$ cat src/rtl/queue_serializer_if.sv
// queue_serializer_if: queue dequeue port plus serial bit handshake
// slave modport is the serializer side, master is the queue/sink side
interface queue_serializer_if;
  logic [3:0] len_in;
  logic [7:0] data_in;
  logic       deq_out;
  logic       ready_in;
  logic       data_out;
  logic       valid_out;
  logic       last_out;
  logic       busy_out;
  logic [7:0] count_out;

  modport slave (
    input  len_in,
    input  data_in,
    input  ready_in,
    output deq_out,
    output data_out,
    output valid_out,
    output last_out,
    output busy_out,
    output count_out
  );

  modport master (
    output len_in,
    output data_in,
    output ready_in,
    input  deq_out,
    input  data_out,
    input  valid_out,
    input  last_out,
    input  busy_out,
    input  count_out
  );
endinterface

$ cat src/rtl/queue_serializer.sv
// queue_serializer: pops bytes from the queue, shifts them out MSB-first
// QUEUE_SERIALIZER_PARITY_EN appends an even-parity bit (9-bit frames)
module queue_serializer (
  input logic               clock_10,
  input logic               reset,
  queue_serializer_if.slave bus
);

`ifdef QUEUE_SERIALIZER_PARITY_EN
  localparam logic [3:0] LP_LAST = 4'd8;
`else
  localparam logic [3:0] LP_LAST = 4'd7;
`endif

  typedef enum logic [1:0] {
    IDLE  = 2'd0,
    DEQ   = 2'd1,
    LOAD  = 2'd2,
    SHIFT = 2'd3
  } state_t;

  state_t     r_state;
  state_t     w_next;
  logic [7:0] r_shreg;
  logic       r_par;
  logic [3:0] r_bitcnt;
  logic [7:0] r_count;
  logic       w_xfer;
  logic       w_final;
  logic       w_pend;
  logic       w_par;

  assign w_pend  = |bus.len_in;
  assign w_xfer  = (r_state == SHIFT) & bus.ready_in;
  assign w_final = w_xfer & (r_bitcnt == LP_LAST);

`ifdef QUEUE_SERIALIZER_PARITY_EN
  assign w_par = ^bus.data_in;
`else
  assign w_par = 1'b0;
`endif

  // state register
  always_ff @(posedge clock_10 or posedge reset) begin
    if (reset) r_state <= IDLE;
    else       r_state <= w_next;
  end

  // next-state decode
  always_comb begin
    w_next = r_state;
    unique case (r_state)
      IDLE:  if (w_pend) w_next = DEQ;
      DEQ:   w_next = LOAD;
      LOAD:  w_next = SHIFT;
      SHIFT: if (w_final) w_next = w_pend ? DEQ : IDLE;
      default: w_next = IDLE;
    endcase
  end

  // shift register, bit counter, frame counter
  always_ff @(posedge clock_10 or posedge reset) begin
    if (reset) begin
      r_shreg  <= 8'd0;
      r_par    <= 1'b0;
      r_bitcnt <= 4'd0;
      r_count  <= 8'd0;
    end else begin
      if (r_state == LOAD) begin
        r_shreg  <= bus.data_in;
        r_par    <= w_par;
        r_bitcnt <= 4'd0;
      end else if (w_xfer) begin
        // parity bit trails the data bits into shreg[7]
        r_shreg  <= {r_shreg[6:0], r_par};
        r_bitcnt <= r_bitcnt + 4'd1;
      end
      if (w_final) r_count <= r_count + 8'd1;
    end
  end

  assign bus.deq_out   = (r_state == DEQ);
  assign bus.valid_out = (r_state == SHIFT);
  assign bus.data_out  = (r_state == SHIFT) & r_shreg[7];
  assign bus.last_out  = (r_state == SHIFT) & (r_bitcnt == LP_LAST);
  assign bus.busy_out  = (r_state != IDLE);
  assign bus.count_out = r_count;

endmodule

$ cat src/flat_wrapper.sv
// flat-port wrapper written by rule: the top's interface ports become plain ports
module queue_serializer_flat 
  (clock_10, reset, bus_len_in, bus_data_in, bus_ready_in, bus_deq_out, bus_data_out, bus_valid_out, bus_last_out, bus_busy_out, bus_count_out);
  queue_serializer_if bus_i ();
  input logic clock_10;
  input logic reset;
  input wire logic [$bits(bus_i.len_in)-1:0] bus_len_in;
  input wire logic [$bits(bus_i.data_in)-1:0] bus_data_in;
  input wire logic [$bits(bus_i.ready_in)-1:0] bus_ready_in;
  output wire logic [$bits(bus_i.deq_out)-1:0] bus_deq_out;
  output wire logic [$bits(bus_i.data_out)-1:0] bus_data_out;
  output wire logic [$bits(bus_i.valid_out)-1:0] bus_valid_out;
  output wire logic [$bits(bus_i.last_out)-1:0] bus_last_out;
  output wire logic [$bits(bus_i.busy_out)-1:0] bus_busy_out;
  output wire logic [$bits(bus_i.count_out)-1:0] bus_count_out;
  assign bus_i.len_in = bus_len_in;
  assign bus_i.data_in = bus_data_in;
  assign bus_i.ready_in = bus_ready_in;
  assign bus_deq_out = bus_i.deq_out;
  assign bus_data_out = bus_i.data_out;
  assign bus_valid_out = bus_i.valid_out;
  assign bus_last_out = bus_i.last_out;
  assign bus_busy_out = bus_i.busy_out;
  assign bus_count_out = bus_i.count_out;
  queue_serializer u_core (.clock_10(clock_10), .reset(reset), .bus(bus_i));
endmodule
$ cat config.mk
export PLATFORM = ihp-sg13g2
export DESIGN_NAME = queue_serializer_flat
export DESIGN_NICKNAME = d
export VERILOG_FILES = /design/src/rtl/queue_serializer_if.sv /design/src/rtl/queue_serializer.sv /design/src/flat_wrapper.sv
export SDC_FILE = /design/constraint.sdc
export NUM_CORES = 1
export LEC_CHECK = 0
export BUFFER_PORTS_ARGS = -buffer_cell sg13g2_buf_4
export CAP_MARGIN = 20
export CORE_MARGIN = 20
export CORE_UTILIZATION = 47
export CTS_CLUSTER_SIZE = 6
export DETAILED_ROUTE_END_ITERATION = 6
export PLACE_DENSITY_LB_ADDON = 0.1
export SETUP_SLACK_MARGIN = 0.2
export SLEW_MARGIN = 10
export SYNTH_ARGS = -nofsm -noshare
export SYNTH_HDL_FRONTEND = slang
export SYNTH_SLANG_ARGS = --single-unit
$ cat constraint.sdc
create_clock -name clock_10 -period 0.9 [get_ports clock_10]
set_clock_uncertainty 0.15 [all_clocks]
set_input_delay 0.09 -clock clock_10 [delete_from_list [all_inputs] [get_ports clock_10]]
set_output_delay 0.09 -clock clock_10 [all_outputs]
set_load 0.005 [all_outputs]
==> results.cfg <==
[outcome]
status = finished with violations
failed_checks = hold timing, setup timing

[sta]
fin_tns_setup_ns = -2.78
period_share_pct = 122
timing.fmax_mhz = 914
drv_fanout = 0
layout_setup_ws_ns = -0.194
slew_violations = 0
grt_setup_unrepaired = yes
finalSetupViolations = 27
fin_hold_ws_ns = -0.0700
maxSlewHeadroom_pct = 91.3
worst_pin_slew_ns = 0.217
hold_viol = 7
period_needed_ns = 1.09

[route]
totalWireLength_mm = 5.42
drtPass1Iterations = 4
drc = 0
avgRoutedWirePerCell_um = 27.6
ant_nets = 0
drt-vias-per-instance = 6.09
drt-initial-drc-count = 90
num_vias = 1193

[clock_network]
clk_path_buf_depth = 2
cts_buffers = 5
cts_tree = built
htreeDepth = 2
holdBufCountCts = 1
insertion_delay_ns = 0.21
clk_pin_slew_worst_paths_ns = 0.08
cts-root-buf = buf_2
clock-sinks = 22

[global_routing]
grt_use_total_pct = 6.04
grt_pass1_wl_mm = 7.17
grt_pass1_vias = 1129
grt-ovfl-total = 0
grt_antenna_before_repair = 0
grt_max_degree = 9

[setup_path]
cp-end-kind = register
cp-start-kind = register
required_ns = 0.82
critPathKind = register to register
cp.arrival_ns = 1.02
critPathMaxFanout = 5

[layout]
fill_cells = 131
nets = 210
n_antenna_cell = 0
final_layout_size_suffix_gt1_share_pct = 46.9
syn_to_final_growth_pct = 67.9

[pwr]
vdd.ir_drop.worst_mv = 9.00
pwr-share-clk_pct = 10.0
power_frac_seq_pct = 53.3
sw_frac_of_total_pct = 25.8
p_sw_w = 0.000914
p_leak_nw = 74.3
p_int_w = 0.00263
p_comb_share_pct = 36.7
power_density_nw_per_um2 = 1060

[min_path]
hp-class = input pin to register

[die]
nWellTaps = 0
start_util_pct = 50.7
core.rowCount = 16
die_y_um = 105
dieArea_um2 = 11000
ioPinCount = 28
die_x_um = 105
core-area_um2 = 3920

[yosys]
seq_area_frac_synth_pct = 54.3
ys_seq_elements = 22
syn_nets = 127
synthCells = 112
synthesis.area_um2 = 1990
yosysWarnings = 1
avgSynthCellArea_um2 = 17.7
yosysUniqueCellTypes = 25

[job]
cap_violations = 0

[place]
finalWeightedCongestion = 0.508
preCtsSetupSlack_ns = -0.0846
dp_hpwl_mm = 3.12
portBuffers = 27
-- metrics by stage --
step                area [um^2]  total power [W]  hold WS, ns  util (%)  std cells
finish                     3340          0.00355      -0.0700      85.1        196
global placement           2690          0.00260        0.111      68.7        165
detailed placement         2690          0.00263        0.116      68.7        165
floorplan                  2130          0.00227       0.0684         -        112
CTS                        3020          0.00325      -0.0724      77.1        184
global route               3340          0.00368      -0.0829      85.1        196
-- placed cells by master, fill, tap and decap left out, types with 2 or more instances in the layout --
master,instances
nor3_2,4
dfrbpq_2,12
buf_8,27
buf_4,22
or4_1,2
nor2_2,4
a21oi_1,2
o21ai_1,9
nand2_1,6
nand4_1,4
nor2b_1,2
buf_2,12
inv_1,6
dfrbpq_1,10
xnor2_1,2
buf_1,26
xor2_1,6
nand3_1,6
nand2_2,2
a22oi_1,15
inv_8,2
nand3b_1,2
nor4_2,4
-- registers in the layout, summed over array words and instances (netlist names) --
signal	count
u_core.r_state	2
u_core.r_shreg	8
u_core.bus.count_out	8
u_core.r_bitcnt	4
-- area by class of cell --
class	count	area [um^2]	area share, %
repair buffers	82	1220	36.5
flip-flops and latches	22	1100	33.0
multi-input cells	77	891	26.7
inverters	7	65.3	1.96
clock buffers	6	52.6	1.58
clock inverters	2	10.9	0.326
-- cells by family after synthesis --
family / count (synthesis) / synth area share, %
AND/OR/NAND/NOR: 41 / 19.7
AO/OA/AOI/OAI: 27 / 13.9
flip-flops: 22 / 54.3
buffers and inverters: 13 / 5.39
XOR/XNOR: 8 / 5.85
multiplexers: 1 / 0.914
-- what timing repair did --
item                       in CTS  in global routing
setup endpoints to repair      35                 35
resized for setup              30                 29
setup buffers                  10                 12
hold endpoints to repair        8                  7
pin swaps                      14                 19
cloned                          0                  0
-- worst max-delay path, cell delays in order (launching register included) --
cell and delay (ns):
dfrbpq_2 0.22, nand3b_1 0.15, buf_8 0.12, buf_1 0.10
nor3_2 0.11, xor2_1 0.12
-- synth_stat cells --
cell | instances | area (um^2)
nand3_1 | 6 | 54.4
a21o_1 | 1 | 12.7
buf_8 | 1 | 23.6
nand2_1 | 8 | 58.1
a21oi_1 | 2 | 18.1
and2_1 | 2 | 18.1
or4_1 | 2 | 29.0
buf_1 | 3 | 21.8
xnor2_1 | 2 | 29.0
o21ai_1 | 9 | 81.6
xor2_1 | 6 | 87.1
nand4_1 | 4 | 43.5
nand2b_1 | 1 | 9.07
nor4_2 | 1 | 21.8
a22oi_1 | 15 | 163
inv_1 | 7 | 38.1
buf_4 | 1 | 14.5
dfrbpq_1 | 22 | 1080
nand3b_1 | 2 | 25.4
mux2_1 | 1 | 18.1
nor2b_1 | 3 | 27.2
nor2_1 | 5 | 36.3
buf_2 | 1 | 9.07
nor3_1 | 4 | 36.3
nor4_1 | 3 | 32.7
-- final timing paths --
kind                                              start                 endpoint  slack, ns  cells after the start
worst max-delay path                  u_core.r_state[0]  u_core.bus.count_out[2]      -0.19                      5
worst min-delay path                     bus_data_in[4]        u_core.r_shreg[4]      -0.07                      3
worst max register to register        u_core.r_state[0]  u_core.bus.count_out[2]      -0.19                      5
worst min register to register  u_core.bus.count_out[3]  u_core.bus.count_out[3]       0.19                      1
max in group asynchronous                         reset  u_core.bus.count_out[5]       0.42                      3
min in group asynchronous                         reset  u_core.bus.count_out[1]       0.01                      2
-- power by group through the flow --
stage          Combinational, W  Clock (W)  Sequential, W
3_3_place_gp           0.000745          0        0.00186
6_report                0.00130   0.000355        0.00189
2_1_floorplan          0.000393          0        0.00188
3_5_place_dp           0.000765          0        0.00187
4_1_cts                 0.00103   0.000355        0.00186
5_1_grt                 0.00138   0.000394        0.00191
-- routing by layer --
layer	global-route usage, %	wire length [um]
Metal5	0	0
Metal4	0	241
Metal3	8.87	2190
Metal2	16.3	2980
Note: power is estimated with default switching activity, not from simulation.
